--- config.mk ---
export PLATFORM = ihp-sg13g2
export DESIGN_NAME = conv_1x1_weight_sched
export DESIGN_NICKNAME = d
export VERILOG_FILES = /design/src/rtl/conv_1x1_weight_sched.sv
export SDC_FILE = /design/constraint.sdc
export NUM_CORES = 1
export LEC_CHECK = 0
export ABC_AREA = 1
export BUFFER_PORTS_ARGS = -buffer_cell sg13g2_buf_2
export CAP_MARGIN = 20
export CORE_MARGIN = 24
export CORE_UTILIZATION = 45
export CTS_BUF_LIST = sg13g2_buf_4 sg13g2_buf_8
export DETAILED_ROUTE_END_ITERATION = 10
export PLACE_DENSITY = 0.7
export SYNTH_ARGS = -nofsm -noshare
export SYNTH_HDL_FRONTEND = slang
export SYNTH_SLANG_ARGS = --single-unit
--- constraint.sdc ---
create_clock -name clk -period 3.1 [get_ports clk]
set_clock_uncertainty 0.05 [all_clocks]
set_input_delay 0.31 -clock clk [delete_from_list [all_inputs] [get_ports clk]]
set_output_delay 0.31 -clock clk [all_outputs]
set_load 0.02 [all_outputs]
--- src/rtl/conv_1x1_weight_sched.sv ---
// Per-output-channel weight burst sequencer between a fixed-latency weight memory and the 1x1 conv engine.
// Weights appear MEM_LATENCY cycles after their read strobe; the next burst waits for the datapath's pass_done.
module conv_1x1_weight_sched #(
    parameter int DATA_WIDTH      = 32,
    parameter int CHANNEL_NUM_IN  = 256,
    parameter int CHANNEL_NUM_OUT = 512,
    parameter int ADDR_WIDTH      = 17,
    parameter int BASE_ADDR       = 0,
    parameter int MEM_LATENCY     = 2,
    parameter int OC_WIDTH        = (CHANNEL_NUM_OUT > 1) ? $clog2(CHANNEL_NUM_OUT) : 1
) (
    input  logic                  clk,
    input  logic                  reset,
    input  logic                  start,
    input  logic                  pass_done,
    output logic                  mem_rd_en,
    output logic [ADDR_WIDTH-1:0] mem_addr,
    input  logic [DATA_WIDTH-1:0] mem_rd_data,
    output logic                  valid_weight_out,
    output logic [DATA_WIDTH-1:0] weight_out,
    output logic [OC_WIDTH-1:0]   oc_idx,
    output logic                  busy,
    output logic                  done
);

    localparam int CNT_MAX   = (CHANNEL_NUM_IN > MEM_LATENCY) ? CHANNEL_NUM_IN : MEM_LATENCY;
    localparam int CNT_WIDTH = $clog2(CNT_MAX + 1);

    localparam logic [CNT_WIDTH-1:0]  CIN_LAST  = CNT_WIDTH'(CHANNEL_NUM_IN - 1);
    localparam logic [CNT_WIDTH-1:0]  LAT_LAST  = CNT_WIDTH'(MEM_LATENCY - 1);
    localparam logic [OC_WIDTH-1:0]   OC_LAST   = OC_WIDTH'(CHANNEL_NUM_OUT - 1);
    localparam logic [ADDR_WIDTH-1:0] ADDR_BASE = ADDR_WIDTH'(BASE_ADDR);

    typedef enum logic [2:0] {
        S_IDLE,
        S_LOAD,
        S_DRAIN,
        S_WAIT_PASS,
        S_DONE
    } state_t;

    state_t                 state_q, state_d;
    logic [CNT_WIDTH-1:0]   cnt_q, cnt_d;
    logic [OC_WIDTH-1:0]    oc_q, oc_d;
    logic [ADDR_WIDTH-1:0]  addr_q, addr_d;
    logic                   pend_q, pend_d;
    logic [MEM_LATENCY-1:0] pipe_q, pipe_d;
    logic [DATA_WIDTH-1:0]  hold_q;

    always_comb begin
        state_d   = state_q;
        cnt_d     = cnt_q;
        oc_d      = oc_q;
        addr_d    = addr_q;
        pend_d    = pend_q;
        mem_rd_en = 1'b0;
        busy      = 1'b1;
        done      = 1'b0;
        unique case (state_q)
            S_IDLE: begin
                busy = 1'b0;
                if (start) begin
                    state_d = S_LOAD;
                    cnt_d   = '0;
                    oc_d    = '0;
                    addr_d  = ADDR_BASE;
                    pend_d  = 1'b0;
                end
            end
            // Bursts are back-to-back in address order, so a running address equals BASE + oc*CIN + ci.
            S_LOAD: begin
                mem_rd_en = 1'b1;
                addr_d    = addr_q + ADDR_WIDTH'(1);
                if (pass_done) pend_d = 1'b1;
                if (cnt_q == CIN_LAST) begin
                    state_d = S_DRAIN;
                    cnt_d   = '0;
                end else begin
                    cnt_d = cnt_q + CNT_WIDTH'(1);
                end
            end
            S_DRAIN: begin
                if (pass_done) pend_d = 1'b1;
                if (cnt_q == LAT_LAST) begin
                    state_d = S_WAIT_PASS;
                    cnt_d   = '0;
                end else begin
                    cnt_d = cnt_q + CNT_WIDTH'(1);
                end
            end
            S_WAIT_PASS: begin
                if (pass_done || pend_q) begin
                    pend_d = 1'b0;
                    if (oc_q == OC_LAST) begin
                        state_d = S_DONE;
                    end else begin
                        oc_d    = oc_q + OC_WIDTH'(1);
                        state_d = S_LOAD;
                    end
                end
            end
            S_DONE: begin
                done    = 1'b1;
                oc_d    = '0;
                state_d = S_IDLE;
            end
            default: state_d = S_IDLE;
        endcase
    end

    // Read-valid pipe mirrors the memory latency; clearing it on reset drops in-flight returns.
    always_comb begin
        pipe_d    = pipe_q << 1;
        pipe_d[0] = mem_rd_en;
    end

    assign mem_addr         = mem_rd_en ? addr_q : '0;
    assign valid_weight_out = pipe_q[MEM_LATENCY-1];
    assign weight_out       = valid_weight_out ? mem_rd_data : hold_q;
    assign oc_idx           = oc_q;

    always_ff @(posedge clk) begin
        if (reset) begin
            state_q <= S_IDLE;
            cnt_q   <= '0;
            oc_q    <= '0;
            addr_q  <= '0;
            pend_q  <= 1'b0;
            pipe_q  <= '0;
            hold_q  <= '0;
        end else begin
            state_q <= state_d;
            cnt_q   <= cnt_d;
            oc_q    <= oc_d;
            addr_q  <= addr_d;
            pend_q  <= pend_d;
            pipe_q  <= pipe_d;
            if (valid_weight_out) hold_q <= mem_rd_data;
        end
    end

endmodule

== Word level (Yosys, flattened, before mapping) ==
Cells that the tools add are included.
Widths: inputs -> output; s select.
Cells by class
  add/sub/neg operators: 3
  eq/ne operators: 13
  muxes and demuxes: 24
  reductions and logical operators: 12
Operators with widths (number)
  $pmux 9 s3: 2
  $mux 9: 5
  $mux 17: 2
  $pmux 17 s2: 1
  $mux 32: 1
  $add 9x1->9 const B: 2
  $add 17x1->17 const B: 1
  $mux 3: 5
  $pmux 3 s4: 1
  $reduce_and 4->1: 3
  $ne 2x2->1 const B: 5
  $eq 9x1->1 const B: 1
  $eq 9x8->1 const B: 1
  $eq 9x9->1 const B: 1
  $reduce_bool 3->1: 3
  $eq 3x2->1 const B: 2
  $mux 1: 6
  $reduce_and 2->1: 2
  $eq 3x1->1 const B: 1
  $eq 3x3->1 const B: 1
  $logic_not 3->1: 1
  $pmux 1 s3: 1
  $ne 2x1->1 const B: 1
  $reduce_bool 2->1: 1
  2 further kinds: 2
Storage, ports and cells
  flip-flop bits (word level): 73
  input port bits: 36
  output and inout bits: 62
  logic and storage cells: 59

== Depth between registers and ports, before layout ==
Gate-level depths: netlist of the first run.
  depth in word-level cells: 4
  gate-level depth with buffers: 11
  mapped depth without buffers: 11

== Worst setup path after synthesis of the first run ==
OpenSTA, ideal clock, no wires.
  path kind: register -> register
  from: register oc_q[1], in the netlist oc_idx[1]
  to: register oc_q[4], in the netlist oc_idx[4]
  setup time: 126 ps
  arrival time: 1147 ps
  data required time: 2924 ps
  setup slack: 1776 ps
  cell stages (with the launch flop): 11
  path buffers: 0
  period minus slack after synthesis: 1324 ps
  cell sequence: dfrbpq_1 > nand2_2 > nor3_2 > nand3_1 > nor2b_2 > nand3_1 > nand2_2 > nand2_2 > nand2_2 > nand2_1 > a21oi_1
On the way
  longest elaborated chain between the ends: 4
  elaborated cells between the ends (all ways): 7
  those cells by class: 1 x add/sub; 2 x eq/ne; 3 x mux; 1 x reduce/logical
Ends and longest elaborated chain
  start, declared: line 44  | logic [OC_WIDTH-1:0] oc_q, oc_d;
  start signal, assigned: line 126  | oc_q <= '0;
  start signal, assigned: line 134  | oc_q <= oc_d;
  $add 9x1->9: line 97  | oc_d = oc_q + OC_WIDTH'(1);
  $mux 9: line 94  | if (oc_q == OC_LAST) begin
  $mux 9: line 92  | if (pass_done || pend_q) begin
  $pmux 9 s3: line 59  | unique case (state_q)
Parallel ways exist; a longest one is shown, timed or not. The select of a mux whose other input is x is not followed.
A chain may end at the register's enable or synchronous reset.

== Worst setup path in the final report of the first run ==
  from: register pipe_q[1]
  to: output weight_out[21]
On the way
  longest elaborated chain between the ends: 1
Ends and longest elaborated chain
  start, declared: line 47  | logic [MEM_LATENCY-1:0] pipe_q, pipe_d;
  start signal, assigned: line 137  | pipe_q <= pipe_d;
  $mux 32
  end, declared: line 20  | output logic [DATA_WIDTH-1:0] weight_out,
Every way passes these cells.

==> run metrics, run 1 <==
Final #Nets 716; crit share post-route 60.7%; crit path from pipe_q[1]$_SDFF_PP0_; die height 171 um; mapped cell area 6830 um^2; Crit Path Class reg -> out; vias in the first global route 3,589; Routability Congestion 0.546; Post-Route WL 13,700 um; # IOs 98; worst skew pair latency 330 ps; post-synthesis instance total 486; DP Worst Slack 1480 ps; VDD IR max 9.23 mV; Yosys cell types 26; share of the synthesized area in the top cell type 52.3%; fmax 0.531 GHz; status complete, but fails checks; vias per cell 5.13; Worst Path Max Fanout 8; Starting Density 47.5%; setup_tns 0 ps; GRT Total Usage 6.43%; WHS Path Cells 3; ANT cells 0; CTS clk-pin slew, worst paths 30 ps; setup ws final 1220 ps; Max-slew headroom 86.3%; RSZ-0062 raised after global routing false; Hold Path Class in -> reg; Die Wd 171 um; CTS Buf Count 17; CTS H-tree lvls 4; min-delay src pass_done; largest net degree at the start of global routing 17; die area 29,300 um^2; RR Endpoint oc_idx[5]$_SDFFE_PP0P_; Iteration-0 DRC Markers 152; hold-fix buffers at CTS 0; Post-CTS Resized 0; Port Buffer Count 97; flop-to-flop setup slack 1500 ps; dominant cells by area after synthesis dfrbpq_1, nor2_1, nor3_1; #FFs+latches synth 73; Finished Layout Cells 685; initial antenna violation count 0; Seq/Total Area, Yosys 52.3%; gr ovfl total 0; CTS tree built; placed standard-cell area 8280 um^2; Max Slew Vio Count 0; placed cells 661; Clock Tree Root buf_4; failing checks max-fanout violations; via count 3,514; startpoint types flop; cell taking the most area after synthesis dfrbpq_1; Final Cell Area 8710 um^2; Critical Path End Type output pin; HPWL Detailed 11,300 um; FP Rows 31; DRT Metal2 WL 7120 um; arrival time worst endpoint 1520 ps; Avg WL per Cell 20.0 um; syn_area_per_cell 14.1 um^2; Syn. warnings 1; CTS max path bufs 2; pins over their fanout limit 1; DR WL Metal3 6450 um; clock sinks 73; # DRC 0; Max Cap Viol 0; DRT Pass-1 Iters 4; Area Overhead vs Synth 27.4%; core box area 14,400 um^2; Setup violations, final 0; tap cells 0; Worst R2R Start oc_idx[1]$_SDFFE_PP0P_; CP required 2740 ps; Final Hold Fails 0; ratio of cells with drive above 1 in the final layout 18.5%; leakage power 388 nW; Metal4 WL 140 um; hold worst-path end pend_q$_SDFFE_PP0P_; slew of the pin with the lowest slew margin 344 ps; power density cells 324 nW/um^2; Post CTS Setup Buffer Count 0; first-pass GRT wire length 21,500 um; min Tclk post-route 1880 ps; post-route ant nets 0; cells on worst reg2reg path 11
per-layer routing:
metal,vias up,share of wire (%),global-route usage [%]
Metal1,1927,-,-
Metal2,1543,52,15.2
Metal3,44,47,10.9
Metal4,0,1.0,0
Metal5,-,0,0
cell families after synthesis:
group	Yosys count	synth area share, %
other	1	0.106
buffers and inverters	65	5.82
XOR/XNOR	1	0.212
AND/OR/NAND/NOR	311	36.5
flip-flops	73	52.3
AO/OA/AOI/OAI	35	5.02
through the flow:
step	hold slack, ps	power (W)	utilization [%]
after floorplan	196	0.00194	-
after global placement	212	0.00217	57.5
after detailed placement	213	0.00218	57.5
after CTS	115	0.00284	60.5
after global routing	104	0.00297	60.5
final	127	0.00282	60.5
flip-flops by register name, summed over array words and instances, names as in the netlist:
signal and count:
pend_q 1, pipe_q 2, oc_idx 9, state_q 3, hold_q 32, cnt_q 9
addr_q 17
worst max-delay path, cell delays in order (launching register included):
cell,delay (ps)
dfrbpq_1,240
inv_1,110
buf_1,140
buf_1,130
buf_1,160
buf_1,160
nor2_1,70
nor2_1,70
buf_2,110
worst max-delay path by stage:
stage                     cells past startpoint  slack [ps]                      end
after floorplan                              10        1780   oc_idx[4]$_SDFFE_PP0P_
after global placement                       10        1560  addr_q[10]$_SDFFE_PP0P_
after detailed placement                     10        1480  addr_q[10]$_SDFFE_PP0P_
after CTS                                     8        1190           weight_out[22]
after global routing                          8        1020            weight_out[0]
final                                         8        1220           weight_out[21]
synthesized netlist by cell type, drive strengths merged:
master,instances
nand3,20
nand2,52
nor3,57
nor2b,8
and2,2
inv,46
nor4,4
nand3b,1
nand4,2
a221oi,3
o21ai,14
a21o,1
a21oi,17
buf,19
dfrbpq,73
xnor2,1
nand2b,5
nor2,160
tiehi,1
final cells by class:
type,count,area [um^2]
inverter,46,256
sequential,73,3580
timing repair buffer,122,1060
clock buffer,17,392
multi-input combinational,347,2850
tie,73,530
clock inverter,7,38.1
fill,815,5690
power by group:
group | switching (W) | internal, W
registers | 0.0000483 | 0.00142
clock network | 0.000252 | 0.000395
logic | 0.000468 | 0.000230
total | 0.000768 | 0.00205
cell usage in the layout (no fill, tap or decap):
cell type / Yosys / final
a21o_1: 1 / 1
a21oi_1: 16 / 16
a21oi_2: 1 / 1
a221oi_1: 3 / 3
and2_1: 2 / 2
buf_1: 17 / 25
buf_2: 2 / 97
buf_4: 0 / 1
buf_8: 0 / 16
dfrbpq_1: 73 / 73
inv_1: 45 / 52
inv_4: 1 / 1
nand2_1: 47 / 47
nand2_2: 5 / 5
nand2b_1: 5 / 5
nand3_1: 20 / 20
nand3b_1: 1 / 1
nand4_1: 2 / 2
nor2_1: 156 / 156
nor2_2: 4 / 4
nor2b_1: 7 / 7
nor2b_2: 1 / 1
nor3_1: 56 / 56
nor3_2: 1 / 1
nor4_1: 4 / 4
o21ai_1: 14 / 14
tiehi: 1 / 73
xnor2_1: 1 / 1
(Power assumes the default switching activity.)
==> run 2: changes to the inputs <==
--- a/config.mk
+++ b/config.mk
@@ -12,7 +12,7 @@
 export CORE_UTILIZATION = 45
 export CTS_BUF_LIST = sg13g2_buf_4 sg13g2_buf_8
 export DETAILED_ROUTE_END_ITERATION = 10
-export PLACE_DENSITY = 0.7
+export PLACE_DENSITY = 0.72
 export SYNTH_ARGS = -nofsm -noshare
 export SYNTH_HDL_FRONTEND = slang
 export SYNTH_SLANG_ARGS = --single-unit
==> constraint.sdc (replaced) <==
create_clock -name clk -period 1.7 [get_ports clk]
set_clock_uncertainty 0.05 [all_clocks]
set_input_delay 0.17 -clock clk [delete_from_list [all_inputs] [get_ports clk]]
set_output_delay 0.17 -clock clk [all_outputs]
set_load 0.02 [all_outputs]
==> run metrics, run 2 (same netlist as run 1, synthesis figures left out) <==
Clock Tree Root buf_4 (unchanged); core box area 14,400 um^2 (unchanged); biggest regs hold_q: 32 flops, addr_q: 17 flops (unchanged); CP required 1480 ps (was 2740 ps); status complete, but fails checks (unchanged); Critical Path End Type output pin (unchanged); DP Worst Slack 272 ps (was 1480 ps); RSZ-0062 raised after global routing false (unchanged); Max Slew Vio Count 0 (unchanged); Max-slew headroom 89.9% (was 86.3%); Max Cap Viol 0 (unchanged); fmax 0.670 GHz; Hold Path Class in -> reg (unchanged); CP max stage cell dfrbpq_1 (unchanged); Port Buffer Count 97 (unchanged); die height 171 um (unchanged); initial antenna violation count 0 (unchanged); setup_tns 0 ps (unchanged); Setup violations, final 0 (unchanged); CTS Buf Count 17 (unchanged); GRT Total Usage 6.52% (was 6.43%); top sig layer Metal5 (was Metal4); Largest register FFs 32 (unchanged); most frequent cells in the layout nor2_1, buf_2, dfrbpq_1, tiehi, nor3_1 (unchanged); die area 29,300 um^2 (unchanged); Worst Path Max Fanout 8 (unchanged); DRT Pass-1 Iters 4 (unchanged); most common cell after layout, fill and taps aside nor2_1 (unchanged); CTS tree built (unchanged); VDD IR max 15.8 mV (was 9.23 mV); gr ovfl total 0 (unchanged); largest net degree at the start of global routing 17 (unchanged); Post-CTS Resized 0 (unchanged); failing checks max-fanout violations (unchanged); # DRC 0 (unchanged); CTS max path bufs 2 (unchanged); ANT cells 0 (unchanged); vias in the first global route 3,618 (was 3,589); Starting Density 47.5% (unchanged); min Tclk post-route 1490 ps; Post CTS Setup Buffer Count 0 (unchanged); Routability Congestion 0.531 (was 0.546); vias per cell 5.04 (was 5.13); clock sinks 73 (unchanged); crit share post-route 87.8%; Crit Path Class reg -> out (unchanged); DR WL Metal3 6280 um (was 6450 um); CTS clk-pin slew, worst paths 30 ps (about the same); Metal4 WL 166 um (was 140 um); FP Rows 31 (unchanged); worst skew pair latency 330 ps (about the same); setup ws final 208 ps (was 1220 ps); Post-Route WL 14,100 um (was 13,700 um); crit-path cells nor2_1 -> nand2_1 -> buf_1 -> buf_1 -> nor2_1 -> buf_2 (was inv_1 -> buf_1 -> buf_1 -> buf_1 -> buf_1 -> nor2_1 -> nor2_1 -> buf_2); most flop-heavy register hold_q (unchanged); Avg WL per Cell 20.0 um (about the same); Area Overhead vs Synth 31.7% (was 27.4%); CTS H-tree lvls 4 (unchanged); Final #Nets 736 (was 716); startpoint types flop (unchanged); leakage power 379 nW (was 388 nW); CP max stage delay 230 ps (was 240 ps); power density cells 577 nW/um^2 (was 324 nW/um^2); ratio of cells with drive above 1 in the final layout 18.0% (was 18.5%); tap cells 0 (unchanged); Iteration-0 DRC Markers 132 (was 152); slew of the pin with the lowest slew margin 254 ps (was 344 ps); # IOs 98 (unchanged); pins over their fanout limit 1 (unchanged); arrival time worst endpoint 1270 ps (was 1520 ps); Final Hold Fails 0 (unchanged); HPWL Detailed 11,200 um (was 11,300 um); via count 3,554 (was 3,514); post-route ant nets 0 (unchanged); first-pass GRT wire length 22,000 um (was 21,500 um); DRT Metal2 WL 7650 um (was 7120 um); Die Wd 171 um (unchanged)
-- run 2: final timing paths --
path,from,slack (ps),end,cells past startpoint
worst max-delay path,state_q[1]$_SDFFE_PP0P_,210,mem_addr[4],6
worst min-delay path,mem_rd_data[7],10,hold_q[7]$_SDFF_PP0_,3
worst max register to register,oc_idx[1]$_SDFFE_PP0P_,250,oc_idx[7]$_SDFFE_PP0P_,10
worst min register to register,pipe_q[0]$_SDFF_PP0_,220,pipe_q[1]$_SDFF_PP0_,1
-- run 2: area by class of cell --
| type | instances | area, um^2 |
|---|---|---|
| Inverter | 46 | 256 |
| Clock inverter | 7 | 38.1 |
| Timing Repair Buffer | 142 | 1350 |
| Sequential cell | 73 | 3580 |
| Clock buffer | 17 | 392 |
| Fill cell | 779 | 5400 |
| Multi-Input combinational cell | 347 | 2850 |
| Tie cell | 73 | 530 |
-- run 2: per-stage QoR --
stage	cells	utilization [%]	power, W	area, um^2	hold WS (ps)
2_1_floorplan	558	-	0.00353	7360	196
3_3_place_gp	665	57.7	0.00398	8300	198
3_5_place_dp	665	57.7	0.00401	8300	204
4_1_cts	699	61.8	0.00523	8900	0.315
5_1_grt	705	62.5	0.00547	9000	0.200
6_report	705	62.5	0.00519	9000	11.9
-- run 2: routing by layer --
| layer | GRT usage, % | up-vias |
|---|---|---|
| Metal5 | 0 | - |
| Metal4 | 0 | 2 |
| Metal3 | 10.6 | 38 |
| Metal1 | - | 1965 |
| Metal2 | 16.1 | 1549 |
-- run 2: repair_timing --
item / CTS / global route
endpoints found under the setup margin: 0 / 0
hold endpoints to repair: 12 / 6
hold buffers: 10 / 6
-- run 2: report_power, final --
group / internal (W) / switching [W] / total [W]
clock network: 0.000720 / 0.000463 / 0.00118
registers: 0.00259 / 0.0000883 / 0.00268
logic: 0.000454 / 0.000872 / 0.00133
total: 0.00377 / 0.00142 / 0.00519
-- run 2: worst max-delay path: cells and delay by family (launching register included) --
kind          cells  cell delay (ps)
simple gates      3              270
buf+inv           3              440
flops             1              230
==> run 3: changes to the inputs <==
--- a/config.mk
+++ b/config.mk
@@ -12,6 +12,7 @@
 export CORE_UTILIZATION = 45
 export CTS_BUF_LIST = sg13g2_buf_4 sg13g2_buf_8
 export DETAILED_ROUTE_END_ITERATION = 10
+export MAX_ROUTING_LAYER = Metal4
 export PLACE_DENSITY = 0.72
 export SYNTH_ARGS = -nofsm -noshare
 export SYNTH_HDL_FRONTEND = slang
==> run metrics, run 3 (same netlist as run 1, synthesis figures left out) <==
most common cell after layout, fill and taps aside nor2_1 (unchanged); largest net degree at the start of global routing 17 (unchanged); worst skew pair latency 330 ps (about the same); clock sinks 73 (unchanged); ratio of cells with drive above 1 in the final layout 18.0% (about the same); crit-path cells nor2_1 -> nand2_1 -> buf_1 -> buf_1 -> nor2_1 -> buf_2 (unchanged); CP max stage cell dfrbpq_1 (unchanged); Storage cell area 3580 um^2 (unchanged); Max-slew headroom 90.1% (was 89.9%); Int Pwr 0.00377 W (about the same); CTS max path bufs 2 (unchanged); vias per cell 5.07 (was 5.04); Starting Density 47.5% (unchanged); HPWL Detailed 11,200 um (unchanged); Critical Path End Type output pin (unchanged); Final #Nets 735 (was 736); sequential share of power 51.7% (about the same); Largest register FFs 32 (unchanged); CTS clk-pin slew, worst paths 30 ps (about the same); DRT Pass-1 Iters 4 (unchanged); placed cells 665 (unchanged); Finished Layout Cells 704 (was 705); die area 29,300 um^2 (unchanged); GRT Total Usage 9.05% (was 6.52%); gr ovfl total 0 (unchanged); die height 171 um (unchanged); status complete, but fails checks (unchanged); Sw Share 27.4% (about the same); Setup violations, final 0 (unchanged); most frequent cells in the layout nor2_1, buf_2, dfrbpq_1, tiehi, nor3_1 (unchanged); Net Switching 0.00142 W (about the same); Worst Path Max Fanout 8 (unchanged); Port Buffer Count 97 (unchanged); part of the power in combinational logic 25.5% (about the same); number of fill cells 781 (was 779); Final Hold Fails 0 (unchanged); Post-CTS Resized 0 (unchanged); CP max stage delay 230 ps (about the same); min Tclk post-route 1490 ps (about the same); Hold Path Class in -> reg (unchanged); Crit Path Class reg -> out (unchanged); slew of the pin with the lowest slew margin 247 ps (was 254 ps); pins over their fanout limit 1 (unchanged); setup_tns 0 ps (unchanged); tap cells 0 (unchanged); Routability Congestion 0.658 (was 0.531); Post-Route WL 14,000 um (was 14,100 um); core box area 14,400 um^2 (unchanged); via count 3,566 (was 3,554); VDD IR max 15.7 mV (was 15.8 mV); leakage power 379 nW (about the same); Multi-input gate area 2850 um^2 (unchanged); first-pass GRT wire length 22,000 um (about the same); ANT cells 0 (unchanged); Final Util 62.4% (was 62.5%); startpoint types flop (unchanged); Max Cap Viol 0 (unchanged); CTS H-tree lvls 4 (unchanged); CP required 1480 ps (about the same); Area Overhead vs Synth 31.4% (was 31.7%); CTS tree built (unchanged); FP Rows 31 (unchanged); RSZ-0062 raised after global routing false (unchanged); fmax 0.670 GHz (about the same); Clk pwr share 22.8% (about the same); CTS Buf Count 17 (unchanged); crit share post-route 87.8% (about the same); Die Wd 171 um (unchanged); Iteration-0 DRC Markers 145 (was 132); biggest regs hold_q: 32 flops, addr_q: 17 flops (unchanged); failing checks max-fanout violations (unchanged); initial antenna violation count 0 (unchanged); # DRC 0 (unchanged); Max Slew Vio Count 0 (unchanged); post-route ant nets 0 (unchanged); power density cells 578 nW/um^2 (was 577 nW/um^2); Avg WL per Cell 20.0 um (about the same); most flop-heavy register hold_q (unchanged); # IOs 98 (unchanged); Clock Tree Root buf_4 (unchanged); vias in the first global route 3,646 (was 3,618); arrival time worst endpoint 1270 ps (about the same)
-- run 3: area by class of cell --
class,count,area share (%)
Clock buffer,17,4.36
Clock inverter,7,0.424
Inverter,46,2.85
Multi-Input combinational cell,347,31.8
Sequential cell,73,39.8
Tie cell,73,5.90
Timing Repair Buffer,141,14.9
-- run 3: timing repair --
| action | CTS | global route |
|---|---|---|
| hold endpoints to repair | 12 | 5 |
| setup buffers | 0 | 0 |
| hold buffers | 10 | 5 |
-- run 3: worst max-delay path, delay by kind of cell (launching register included) --
family        cells  cell delay (ps)
simple gates      3              280
buf+inv           3              450
flops             1              230
-- run 3: metrics by stage --
step	setup slack [ps]	total power [W]	area (um^2)	hold slack, ps
after CTS	197	0.00523	8900	0.315
after global routing	60.0	0.00547	8980	0.472
after floorplan	376	0.00353	7360	196
after global placement	373	0.00398	8300	198
final	207	0.00519	8980	10.8
after detailed placement	272	0.00401	8300	204
-- run 3: layer usage --
metal	global-route usage [%]	vias up	routed length, um
Metal5	-	-	0
Metal4	0	0	130
Metal3	10.4	31	6270
Metal2	16.4	1572	7650
Metal1	-	1963	-
-- run 3: worst paths after layout --
kind	from	to	slack, ps	depth (start not counted)
max	state_q[1]$_SDFFE_PP0P_	mem_addr[4]	210	6
min	mem_rd_data[18]	hold_q[18]$_SDFF_PP0_	10	3
max reg2reg	oc_idx[1]$_SDFFE_PP0P_	oc_idx[7]$_SDFFE_PP0P_	250	10
min reg2reg	pipe_q[0]$_SDFF_PP0_	pipe_q[1]$_SDFF_PP0_	220	1
-- run 3: power groups by stage --
stage               Clock, W  Combinational [W]  Sequential (W)
finish               0.00118            0.00132         0.00268
CTS                  0.00122            0.00133         0.00268
floorplan                  0           0.000825         0.00271
global route         0.00129            0.00148         0.00270
detailed placement         0            0.00131         0.00270
global placement           0            0.00128         0.00270
